## config.mk

```make
export PLATFORM = asap7
export DESIGN_NAME = seq_frame_packer
export DESIGN_NICKNAME = d
export VERILOG_FILES = /design/src/rtl/seq_pack_pkg.sv /design/src/rtl/seq_pack_fifo.sv /design/src/rtl/seq_frame_packer.sv
export SDC_FILE = /design/constraint.sdc
export NUM_CORES = 1
export LEC_CHECK = 0
export ABC_AREA = 1
export BUFFER_PORTS_ARGS = -buffer_cell BUFx2_ASAP7_75t_R
export CAP_MARGIN = 20
export CORE_ASPECT_RATIO = 1.1
export CORE_MARGIN = 3
export CORE_UTILIZATION = 45
export CORNER = TC
export DETAILED_ROUTE_END_ITERATION = 12
export PLACE_DENSITY_LB_ADDON = 0.12
export SYNTH_ARGS = -nofsm -noshare
export SYNTH_HDL_FRONTEND = slang
export SYNTH_HIERARCHICAL = 1
export SYNTH_MINIMUM_KEEP_SIZE = 0
export SYNTH_SLANG_ARGS = --single-unit
```

## constraint.sdc

```tcl
# times in ps, capacitances in fF
create_clock -name clk -period 410 [get_ports clk]
set_input_delay 41 -clock clk [delete_from_list [all_inputs] [get_ports clk]]
set_output_delay 41 -clock clk [all_outputs]
set_load 5 [all_outputs]
```

## src/rtl/seq_pack_pkg.sv

```systemverilog
// Shared types and constants for the sequence frame packer.
package seq_pack_pkg;

    localparam int DATA_W      = 8;
    localparam int FRAME_CNT_W = 16;
    localparam int IDX_W       = 8;

    localparam logic [DATA_W-1:0] HDR_DEFAULT = 8'hA5;

    typedef enum logic [1:0] {
        IDLE = 2'd0,
        HDR  = 2'd1,
        PAY  = 2'd2,
        SUM  = 2'd3
    } state_t;

    // Running checksum is a plain mod-256 byte sum.
    function automatic logic [DATA_W-1:0] csum_add(input logic [DATA_W-1:0] acc,
                                                   input logic [DATA_W-1:0] b);
        return acc + b;
    endfunction

endpackage

```

## src/rtl/seq_pack_fifo.sv

```systemverilog
// Synchronous FIFO with registered storage (no fall-through); a push while
// full is still accepted when a pop happens in the same cycle.
module seq_pack_fifo
    import seq_pack_pkg::*;
#(
    parameter int DEPTH = 8,
    parameter int W     = DATA_W,
    localparam int AW   = $clog2(DEPTH)
) (
    input  logic          clk,
    input  logic          rst,
    input  logic          push,
    input  logic          pop,
    input  logic [W-1:0]  wdata,
    output logic [W-1:0]  rdata,
    output logic          full,
    output logic          empty,
    output logic [AW:0]   count
);

    localparam logic [AW:0] FULL_CNT = (AW+1)'(DEPTH);

    logic [W-1:0]  mem [DEPTH];
    logic [AW-1:0] wr_ptr;
    logic [AW-1:0] rd_ptr;
    logic          do_push;
    logic          do_pop;

    assign empty   = (count == '0);
    assign full    = (count == FULL_CNT);
    assign do_pop  = pop && !empty;
    assign do_push = push && (!full || do_pop);
    assign rdata   = mem[rd_ptr];

    // Pointers wrap naturally because DEPTH is a power of two.
    always_ff @(posedge clk) begin
        if (!rst) begin
            wr_ptr <= '0;
            rd_ptr <= '0;
            count  <= '0;
        end else begin
            if (do_push) wr_ptr <= wr_ptr + 1'b1;
            if (do_pop)  rd_ptr <= rd_ptr + 1'b1;
            count <= count + {{AW{1'b0}}, do_push} - {{AW{1'b0}}, do_pop};
        end
    end

    always_ff @(posedge clk) begin
        if (do_push) mem[wr_ptr] <= wdata;
    end

endmodule

```

## src/rtl/seq_frame_packer.sv

```systemverilog
// Buffers generator samples and emits header/payload/checksum frames on a
// valid/ready byte port. Define SEQ_FRAME_PACKER_DROP_CNT_EN for a drop counter.
module seq_frame_packer
    import seq_pack_pkg::*;
#(
    parameter int                FRAME_LEN  = 4,
    parameter int                FIFO_DEPTH = 8,
    parameter logic [DATA_W-1:0] HDR_BYTE   = HDR_DEFAULT
) (
    input  logic                   clk,
    input  logic                   rst,
    input  logic [DATA_W-1:0]      in_data,
    input  logic                   in_valid,
    output logic [DATA_W-1:0]      out_data,
    output logic                   out_valid,
    input  logic                   out_ready,
    output logic                   overflow,
    output logic [FRAME_CNT_W-1:0] frame_cnt,
    output logic                   busy
`ifdef SEQ_FRAME_PACKER_DROP_CNT_EN
    ,
    output logic [7:0]             drop_cnt
`endif
);

    localparam int          AW       = $clog2(FIFO_DEPTH);
    localparam logic [IDX_W-1:0] IDX_LAST = IDX_W'(FRAME_LEN - 1);

    state_t            state, state_nxt;
    logic [IDX_W-1:0]  idx;
    logic [DATA_W-1:0] csum;
    logic [DATA_W-1:0] head;
    logic              fifo_full, fifo_empty, fifo_pop;
    logic [AW:0]       fifo_cnt;
    logic              hs;
    logic              drop;

    seq_pack_fifo #(
        .DEPTH (FIFO_DEPTH),
        .W     (DATA_W)
    ) u_fifo (
        .clk   (clk),
        .rst   (rst),
        .push  (in_valid),
        .pop   (fifo_pop),
        .wdata (in_data),
        .rdata (head),
        .full  (fifo_full),
        .empty (fifo_empty),
        .count (fifo_cnt)
    );

    assign hs       = out_valid && out_ready;
    assign fifo_pop = (state == PAY) && hs;
    // The generator cannot stall: a full FIFO with no pop this cycle loses the sample.
    assign drop     = in_valid && fifo_full && !fifo_pop;
    assign busy     = (state != IDLE);

    always_comb begin
        state_nxt = state;
        out_valid = 1'b0;
        out_data  = '0;
        case (state)
            IDLE: begin
                if (fifo_cnt != '0) state_nxt = HDR;
            end
            HDR: begin
                out_valid = 1'b1;
                out_data  = HDR_BYTE;
                if (hs) state_nxt = PAY;
            end
            PAY: begin
                out_valid = !fifo_empty;
                out_data  = fifo_empty ? '0 : head;
                if (hs && idx == IDX_LAST) state_nxt = SUM;
            end
            SUM: begin
                out_valid = 1'b1;
                out_data  = csum;
                if (hs) state_nxt = IDLE;
            end
            default: state_nxt = IDLE;
        endcase
    end

    always_ff @(posedge clk) begin
        if (!rst) begin
            state     <= IDLE;
            idx       <= '0;
            csum      <= '0;
            overflow  <= 1'b0;
            frame_cnt <= '0;
        end else begin
            state <= state_nxt;
            if (drop) overflow <= 1'b1;
            case (state)
                HDR: if (hs) begin
                    idx  <= '0;
                    csum <= '0;
                end
                PAY: if (hs) begin
                    idx  <= idx + 1'b1;
                    csum <= csum_add(csum, head);
                end
                SUM: if (hs) frame_cnt <= frame_cnt + 1'b1;
                default: ;
            endcase
        end
    end

`ifdef SEQ_FRAME_PACKER_DROP_CNT_EN
    always_ff @(posedge clk) begin
        if (!rst)                          drop_cnt <= '0;
        else if (drop && drop_cnt != 8'hFF) drop_cnt <= drop_cnt + 1'b1;
    end
`endif

endmodule

```

==> reports/results.ini, run 1 <==
[status]
status = finished clean

[floorplan]
num_io_pins = 39
floorplan_die_width_um = 19.3
initial_core_utilization_pct = 46.0
core-area_um2 = 189
die_y_um = 20.6
fp.dieArea_um2 = 396
rows = 53

[route]
avgViaCountPerCell = 6.73
drt-pass1-iter-count = 4
dr_total_vias = 5734
route.final.wire_length_mm = 1.69
route.detailed.wl_per_inst_um = 1.98
first_iter_violations = 86
drc = 0
antenna_violating_nets_post_route = 0

[place]
placement.io_buffers = 38
detailed_place.area_um2 = 91.0
place.gp.congestion = 0.549
hpwlAfterDp_mm = 1.25

[setup_path]
kind_of_end_point_of_the_critical_path = output port
cells_along_the_critical_path = BUFx3 > BUFx6f > AO21x1 > AO21x1 > AO21x1 > NAND2x1 > BUFx3 > AO32x1 > BUFx3
path_class = reg2out
required_ps = 369
type_of_origin_of_the_critical_path = flip-flop
worst_path_max_delay_cell = DFFHQNx1_ASAP7_75t_R
cp_max_fo = 24
critical-path-max-stage-delay_ps = 63
rr_worst_depth = 16
reg2reg_setup_slack_ps = 19
data_arrival_time_of_the_critical_path_ps = 354
regToRegEndpoint = csum[6]
critPathCapture = out_data[1]

[synthesis]
synth_warnings = 33
synth_ff_type = DFFHQNx1_ASAP7_75t_R
synth_top_cells_by_count = DFFHQNx1_ASAP7_75t_R, NAND2x1_ASAP7_75t_R, AO21x1_ASAP7_75t_R, INVx1_ASAP7_75t_R, OA21x2_ASAP7_75t_R
netlist_area_um2 = 87.0
synth-seq-cells = 112
synth_fp_nets = 702
synthCells = 688
register_area_share_after_synthesis_pct = 37.5
synth.most_common_cell = DFFHQNx1_ASAP7_75t_R
postSynth.asyncResetShare_pct = 0
synth_top_cell_by_area = DFFHQNx1_ASAP7_75t_R
synth_largest_type_area_fraction_pct = 37.5
synth.area.top_cells = DFFHQNx1_ASAP7_75t_R, NAND2x1_ASAP7_75t_R, AO21x1_ASAP7_75t_R
syn_avg_cell_area_um2 = 0.126
netlist-cell-type-count = 35

[cells_and_area]
final_nets = 755
multiInputGateArea_um2 = 46.2
finalCoreUtilization_pct = 49.7
final-seq-area_um2 = 32.7
layout-area-overhead-vs-synth_pct = 8.19
total_non_filler_cell_area_in_the_finished_layout_um2 = 94.2
drive_above_1_share_pct = 30.3
fill_cells = 978
antennaDiodeCount = 0

[grt]
global_route.overflow_total = 0
grt_first_pass_wirelength_mm = 2.65
vias_in_the_first_global_route = 5294
globalRouteTotalUtil_pct = 5.08
grt_start_max_net_pins = 28

[cts]
h-tree-depth = 3
cts_buffers = 9
clk-insertion-delay-late_ps = 69
cts_max_path_buffers = 2
tritoncts_num_sinks = 112
clock_tree.root_cell = BUFx4_ASAP7_75t_R
clk_transition_reported_paths_ps = 34
clock_tree_from_tritoncts = done

[power]
pwr_density_cell_nw_per_um2 = 11600
power.switching_fraction_pct = 34.5
share_comb_of_total_power_pct = 38.3
ir_worst_vdd_mv = 4.49
power_switching_mw = 0.378
power.internal_mw = 0.717
p_leak_nw = 86.7
share_of_power_burned_in_the_clock_network_pct = 17.5
p_seq_share_pct = 44.2

[run]
drv.max_cap_violation_count = 0

[timing]
setup_tns_ps = 0
fmaxAchievable_mhz = 2530
min_period_ps = 395
actual_transition_at_the_worst_max_transition_pin_ps = 81.7
whs_ps = 4.70
fin_worst_skew_ps = 5.99
finalHoldViolations = 0
min_period_over_period_pct = 96.4
final_max_slew_viol_count = 0
finalSetupViolations = 0
slew_margin_rel_pct = 74.5
rsz0062_at_grt = no

[min_path]
timing.hold.worst.class = in2reg

[layer usage]
layer  track usage [%]  wire, um  part of all wire [%]  vias up
M7                   0         0                     0        -
M6                   0         0                     0        0
M5                1.40        29                   1.7        2
M4                1.17        92                   5.5       27
M3                10.1       822                    49      190
M2                11.8       741                    44     3163
M1                   -         -                     -     2352
[registers in the layout (all words and copies together) (netlist names), named ones only]
| name | cells |
|---|---|
| csum | 8 |
| frame_cnt | 16 |
| idx | 8 |
| overflow | 1 |
| state | 2 |
| u_fifo/count | 4 |
| u_fifo/mem | 64 |
| u_fifo/rd_ptr | 3 |
| u_fifo/wr_ptr | 3 |
[repair_timing]
item	in CTS	in global routing
gates resized for setup	0	5
hold buffers	4	2
endpoints found under the hold margin	23	13
setup buffers	2	3
pin swaps	0	1
endpoints found under the setup margin	1	2
[layout make-up]
cell class / count / area share, %
tap: 106 / 3.28
sequential: 112 / 34.7
multi-input combinational: 457 / 49.1
inverter: 85 / 4.10
clock buffer: 10 / 1.44
timing repair buffer: 76 / 6.55
clock inverter: 6 / 0.852
[cells in the final DEF (no fill, tap or decap), types with 7 or more instances in the layout]
cell / count
OR3x1_ASAP7_75t_R: 14
AOI21x1_ASAP7_75t_R: 25
INVx1_ASAP7_75t_R: 78
AND3x1_ASAP7_75t_R: 26
NAND2x2_ASAP7_75t_R: 7
DFFHQNx1_ASAP7_75t_R: 112
NAND2x1_ASAP7_75t_R: 106
OAI21x1_ASAP7_75t_R: 15
BUFx2_ASAP7_75t_R: 43
BUFx4_ASAP7_75t_R: 9
OA21x2_ASAP7_75t_R: 77
AO21x1_ASAP7_75t_R: 94
NOR2x1_ASAP7_75t_R: 26
AND2x2_ASAP7_75t_R: 16
BUFx3_ASAP7_75t_R: 30
[power groups by stage]
stage          registers (mW)  clock network (mW)  logic (mW)
2_1_floorplan           0.498                   0       0.363
3_3_place_gp            0.500                   0       0.413
3_5_place_dp            0.499                   0       0.415
4_1_cts                 0.484               0.195       0.418
5_1_grt                 0.488               0.204       0.442
6_report                0.484               0.192       0.420
[logic make-up (layout without fill, tap and decap cells)]
kind of cell | count (synthesis) | in the layout | share of synthesized area [%]
buf+inv | 119 | 177 | 9.43
xor+xnor | 9 | 9 | 1.66
flops | 112 | 112 | 37.5
simple gates | 221 | 221 | 25.0
fa+ha+maj | 2 | 2 | 0.469
compound gates | 225 | 225 | 25.9
[how the worst min path moves through the flow]
stage	startpoint	to	slack, ps	cells past startpoint
CTS	in_data[1]	u_fifo/mem[3][1]	0.2	2
detailed placement	frame_cnt[6]	frame_cnt[6]	54	1
global placement	frame_cnt[6]	frame_cnt[6]	53	1
global route	in_data[5]	u_fifo/mem[7][5]	0.2	2
floorplan	rst	u_fifo/count[3]	42	2
finish	in_data[5]	u_fifo/mem[5][5]	5	2
[per-stage QoR]
stage               instances  setup WS, ps  power (mW)
floorplan                 688          4.09       0.861
global placement          825          23.8       0.913
detailed placement        825          18.7       0.914
CTS                       847          1.26        1.10
global route              852          1.64        1.13
finish                    852          14.9        1.10
[worst max-delay path: cells and delay by family, from the launching register on]
family	cells	cell delay, ps
buffers and inverters	4	98
AND/OR/NAND/NOR	1	18
AO/OA/AOI/OAI	4	98
flip-flops	1	63
(Power assumes the default switching activity.)
==> run 2, diff against run 1 <==
Settings changed: ABC_AREA 1 to 0, SLEW_MARGIN set to 20.
==> reports/results.ini, run 2 <==
[status]
status = finished with violations
violations_in_the_final_reports = negative setup slack

[grt]
vias_in_the_first_global_route = 5574
grt_start_max_net_pins = 30
globalRouteTotalUtil_pct = 5.59
grt_first_pass_wirelength_mm = 2.90
global_route.overflow_total = 0

[cells_and_area]
drive_above_1_share_pct = 34.0
antennaDiodeCount = 0
layout_common_cells = DFFHQNx1_ASAP7_75t_R, INVx1_ASAP7_75t_R, AND3x1_ASAP7_75t_R, AO21x1_ASAP7_75t_R, NAND2x1_ASAP7_75t_R
final-instance-count-excl-fill = 885
flip_flop_count_of_the_largest_register_after_layout = 64
register_with_the_most_flip_flops = u_fifo/mem
final_nets = 788
finalCoreUtilization_pct = 51.4
largestRegisters = u_fifo/mem (64), frame_cnt (16)
layout_commonest_cell = DFFHQNx1_ASAP7_75t_R
layout-area-overhead-vs-synth_pct = 11.7

[cts]
cts_buffers = 9
cts_max_path_buffers = 2
clock_tree_from_tritoncts = done
clk_transition_reported_paths_ps = 33
tritoncts_num_sinks = 112
holdBufCountCts = 0
clock_tree.root_cell = BUFx4_ASAP7_75t_R
h-tree-depth = 3
clk-insertion-delay-late_ps = 69

[route]
drt-pass1-iter-count = 4
avgViaCountPerCell = 7.06
route.detailed.wl_per_inst_um = 2.14
route.final.wire_length_mm = 1.89
antenna_violating_nets_post_route = 0
drc = 0
first_iter_violations = 217
dr_total_vias = 6248

[floorplan]
rows = 53
core-area_um2 = 189
num_io_pins = 39
initial_core_utilization_pct = 46.0
die_y_um = 20.6
floorplan_die_width_um = 19.3
fp.dieArea_um2 = 397

[timing]
final_max_slew_viol_count = 0
min_period_ps = 415
whs_ps = 6.96
actual_transition_at_the_worst_max_transition_pin_ps = 147
fmaxAchievable_mhz = 2410
finalHoldViolations = 0
min_period_over_period_pct = 101
finalSetupViolations = 1
fin_worst_skew_ps = 5.66
slew_margin_rel_pct = 54.0
timing.final.ws_setup_ps = -5.29
rsz0062_at_grt = yes

[setup_path]
data_arrival_time_of_the_critical_path_ps = 473
critical-path-max-stage-delay_ps = 64
worst_path_max_delay_cell = DFFHQNx1_ASAP7_75t_R
type_of_origin_of_the_critical_path = flip-flop
path_class = reg2reg
cp_max_fo = 5
rr_worst_depth = 13
required_ps = 467
kind_of_end_point_of_the_critical_path = flip-flop
cells_along_the_critical_path = BUFx6f > BUFx4 > OA211x2 > OR3x1 > OA21x2 > AND2x4 > FAx1 > INVx1 > MAJx2 > MAJx2 > XNOR2x2 > AND2x2 > OA211x2

[power]
pwr_density_cell_nw_per_um2 = 12000
power_switching_mw = 0.395
share_of_power_burned_in_the_clock_network_pct = 14.7
p_leak_nw = 97.5
power.switching_fraction_pct = 33.9
power.internal_mw = 0.769
share_comb_of_total_power_pct = 43.2
ir_worst_vdd_mv = 2.97
p_seq_share_pct = 42.1

[synthesis]
synth-seq-cells = 112
synth_fp_nets = 729
synth_warnings = 33
synth.most_common_cell = DFFHQNx1_ASAP7_75t_R
syn_avg_cell_area_um2 = 0.122
netlist-cell-type-count = 41
netlist_area_um2 = 87.2
synth_ff_type = DFFHQNx1_ASAP7_75t_R
synth.area.top_cells = DFFHQNx1_ASAP7_75t_R, AND3x1_ASAP7_75t_R, AO21x1_ASAP7_75t_R
synthCells = 715
postSynth.asyncResetShare_pct = 0
register_area_share_after_synthesis_pct = 37.5
synth_top_cells_by_count = DFFHQNx1_ASAP7_75t_R, INVx1_ASAP7_75t_R, AND3x1_ASAP7_75t_R, AO21x1_ASAP7_75t_R, NAND2x1_ASAP7_75t_R
synth_largest_type_area_fraction_pct = 37.5
synth_top_cell_by_area = DFFHQNx1_ASAP7_75t_R

[place]
place_inst = 846
place_worst_setup_slack_ps = 0.224
hpwlAfterDp_mm = 1.40
place.gp.congestion = 0.600
placement.io_buffers = 38

[min_path]
timing.hold.worst_path_depth = 2
timing.hold.worst.class = in2reg

[run]
drv.max_cap_violation_count = 0

run 2: repair_timing:
item | 4_1_cts | 5_1_grt
cloned | 3 | 0
setup buffers | 9 | 14
pin swaps | 4 | 13
endpoints found under the setup margin | 8 | 10
gates resized for setup | 19 | 26
run 2: stage by stage:
stage | cell area, um^2 | total power [mW] | setup TNS, ps
after floorplan | 87.2 | 0.907 | 0
after global placement | 92.0 | 0.972 | 0
after detailed placement | 92.0 | 0.975 | 0
after CTS | 95.6 | 1.14 | -7.11
after global routing | 97.4 | 1.20 | -54.1
final | 97.4 | 1.16 | -5.29
run 2: area by class of cell:
type	instances	area, um^2
Timing Repair Buffer	87	8.86
Clock inverter	3	0.292
Multi-Input combinational cell	456	46.3
Fill cell	988	92.0
Sequential cell	112	32.7
Tap cell	106	3.09
Clock buffer	13	1.39
Inverter	108	4.77
run 2: metal layers:
metal	GRT usage, %	routed length (um)
M2	13.0	803
M3	11.2	919
M4	1.53	140
M5	1.27	29
M6	0	0
M7	0	0
run 2: final timing paths:
check                                      start                to  slack, ps
worst max-delay path                   flip-flop           csum[4]         -5
worst min register to register  u_fifo/mem[4][3]  u_fifo/mem[4][3]         66
worst max register to register         flip-flop           csum[4]         -5
worst min-delay path                  in_data[0]  u_fifo/mem[0][0]          7
run 2: critical path: cells and delay by family, from the launching register on:
| family | cells | cell delay (ps) |
|---|---|---|
| adders and majority gates | 3 | 88 |
| AOI/OAI and AO/OA | 3 | 76 |
| buffers and inverters | 3 | 73 |
| and+or+nand+nor | 3 | 70 |
| DFF | 1 | 64 |
| xor gates and xnor gates | 1 | 30 |
run 2: power by group through the flow:
stage / logic, mW / clock network, mW / registers, mW
detailed placement: 0.470 / 0 / 0.505
CTS: 0.481 / 0.174 / 0.489
floorplan: 0.412 / 0 / 0.496
global placement: 0.467 / 0 / 0.505
finish: 0.503 / 0.171 / 0.490
global route: 0.525 / 0.183 / 0.493
run 2: cells by family (layout without fill, tap and decap cells):
kind of cell	count (synthesis)	count (layout)	synth area share [%]
adders and majority gates	7	7	1.22
DFF	112	112	37.5
and+or+nand+nor	259	259	27.8
AOI/OAI and AO/OA	170	170	20.3
buffers and inverters	147	211	9.52
xor gates and xnor gates	20	20	3.71
==> run 3, diff against run 2 <==
Settings changed: CORE_ASPECT_RATIO 1.1 to unset, CORE_UTILIZATION 45 to 30.
==> reports/results.ini, run 3 (synthesis gave the netlist of run 2 again) <==
[place]
placement.io_buffers = 38
place.gp.congestion = 0.556
place_inst = 866
place_worst_setup_slack_ps = 6.77
hpwlAfterDp_mm = 1.52

[cts]
tritoncts_num_sinks = 112
h-tree-depth = 3
clock_tree_from_tritoncts = done
clock_tree.root_cell = BUFx4_ASAP7_75t_R
clk-insertion-delay-late_ps = 71
clk_transition_reported_paths_ps = 34
cts_buffers = 9
cts_max_path_buffers = 2

[setup_path]
data_arrival_time_of_the_critical_path_ps = 475
type_of_origin_of_the_critical_path = flip-flop
critical_path.top_delay_family = adder cells
rr_worst_depth = 14
cp_max_fo = 7
critical_path_buf_inv_count = 3
path_class = reg2reg
regToRegEndpoint = csum[4]
crit_cells = 14
critical-path-max-stage-delay_ps = 63
kind_of_end_point_of_the_critical_path = flip-flop
required_ps = 468
worst_path_max_delay_cell = DFFHQNx1_ASAP7_75t_R
cells_along_the_critical_path = BUFx6f > BUFx6f > NAND2x1 > OA211x2 > OR3x1 > OA21x2 > AND2x2 > FAx1 > INVx1 > MAJx2 > MAJx2 > XNOR2x2 > AND2x2 > OA211x2
reg2reg_setup_slack_ps = -6

[timing]
slew_margin_rel_pct = 53.8
actual_transition_at_the_worst_max_transition_pin_ps = 148
finalSetupViolations = 2
fmaxAchievable_mhz = 2400
rsz0062_at_grt = yes
min_period_ps = 416
timing.final.ws_setup_ps = -6.21
finalHoldViolations = 0
min_period_over_period_pct = 102
fin_worst_skew_ps = 7.20
whs_ps = 7.27
final_max_slew_viol_count = 0

[route]
antenna_violating_nets_post_route = 0
route.detailed.wl_per_inst_um = 2.30
first_iter_violations = 103
drc = 0
drt-pass1-iter-count = 4
route.final.wire_length_mm = 2.05
dr_total_vias = 6104
avgViaCountPerCell = 6.87

[cells_and_area]
final_nets = 774
layout_common_cells = DFFHQNx1_ASAP7_75t_R, INVx1_ASAP7_75t_R, AND3x1_ASAP7_75t_R, AO21x1_ASAP7_75t_R, NAND2x1_ASAP7_75t_R
finalCoreUtilization_pct = 33.6
antennaDiodeCount = 0
layout-area-overhead-vs-synth_pct = 9.78
final-seq-area_um2 = 32.7
largestRegisters = u_fifo/mem (64), frame_cnt (16)
final-instance-count-excl-fill = 889
flip_flop_count_of_the_largest_register_after_layout = 64
drive_above_1_share_pct = 32.8
register_with_the_most_flip_flops = u_fifo/mem
multiInputGateArea_um2 = 46.3
layout_commonest_cell = DFFHQNx1_ASAP7_75t_R
fill_cells = 1367

[power]
p_leak_nw = 91.6
pwr_density_cell_nw_per_um2 = 12100
post-layout-total-power_mw = 1.16
ir_worst_vdd_mv = 3.14

[floorplan]
initial_core_utilization_pct = 30.6
core-area_um2 = 285
die_y_um = 23.0
rows = 62
num_io_pins = 39
floorplan_die_width_um = 23.0
fp.dieArea_um2 = 531

[min_path]
hold_path_end = u_fifo/mem[0][7]
hold_path.startpoint = in_data[7]
timing.hold.worst.class = in2reg
timing.hold.worst_path_depth = 2

[grt]
globalRouteTotalUtil_pct = 4.64
vias_in_the_first_global_route = 5656
grt_start_max_net_pins = 30
grt_first_pass_wirelength_mm = 3.12
global_route.overflow_total = 0

[status]
violations_in_the_final_reports = negative setup slack
status = finished with violations

[run]
drv.max_cap_violation_count = 0

run 3: cell type report:
type,count,share of cell area [%]
sequential,112,34.1
clock buffer,13,1.58
timing repair buffer,73,6.92
inverter,108,4.95
clock inverter,3,0.274
tap,124,3.78
multi-input combinational,456,48.4
run 3: worst max path at each step:
stage	startpoint	slack [ps]	end
5_1_grt	flip-flop	-14	csum[4]
2_1_floorplan	flip-flop	0.7	csum[4]
3_3_place_gp	flip-flop	11	csum[4]
4_1_cts	flip-flop	-4	out_data[3]
3_5_place_dp	flip-flop	7	csum[4]
6_report	flip-flop	-6	csum[4]
run 3: metrics by stage:
| step | setup TNS (ps) | instance area [um^2] |
|---|---|---|
| final | -6.58 | 95.7 |
| after global routing | -42.0 | 95.7 |
| after CTS | -8.01 | 95.4 |
| after detailed placement | 0 | 92.6 |
| after global placement | 0 | 92.6 |
| after floorplan | 0 | 87.2 |
run 3: report_power, final:
part           leakage [nW]  internal, mW  switching (mW)
combinational          64.4         0.248           0.242
clock                  2.20        0.0709           0.108
sequential             25.0         0.446          0.0440
run 3: repair_timing:
action | in CTS | in global routing
hold buffers | 0 | 0
cloned | 1 | 0
gates resized for setup | 12 | 4
setup endpoints to repair | 6 | 7
pin swaps | 3 | 1
hold endpoints to repair | 0 | 0
setup buffers | 4 | 3
run 3: routing by layer:
layer,part of all wire (%),track usage [%],wire length (um),vias up
M1,-,-,-,2489
M2,46,11.0,931,3363
M3,48,9.28,990,215
M4,4.2,1.21,86,37
M5,1.8,0.904,37,0
M6,0,0,0,0
M7,0,0,0,-
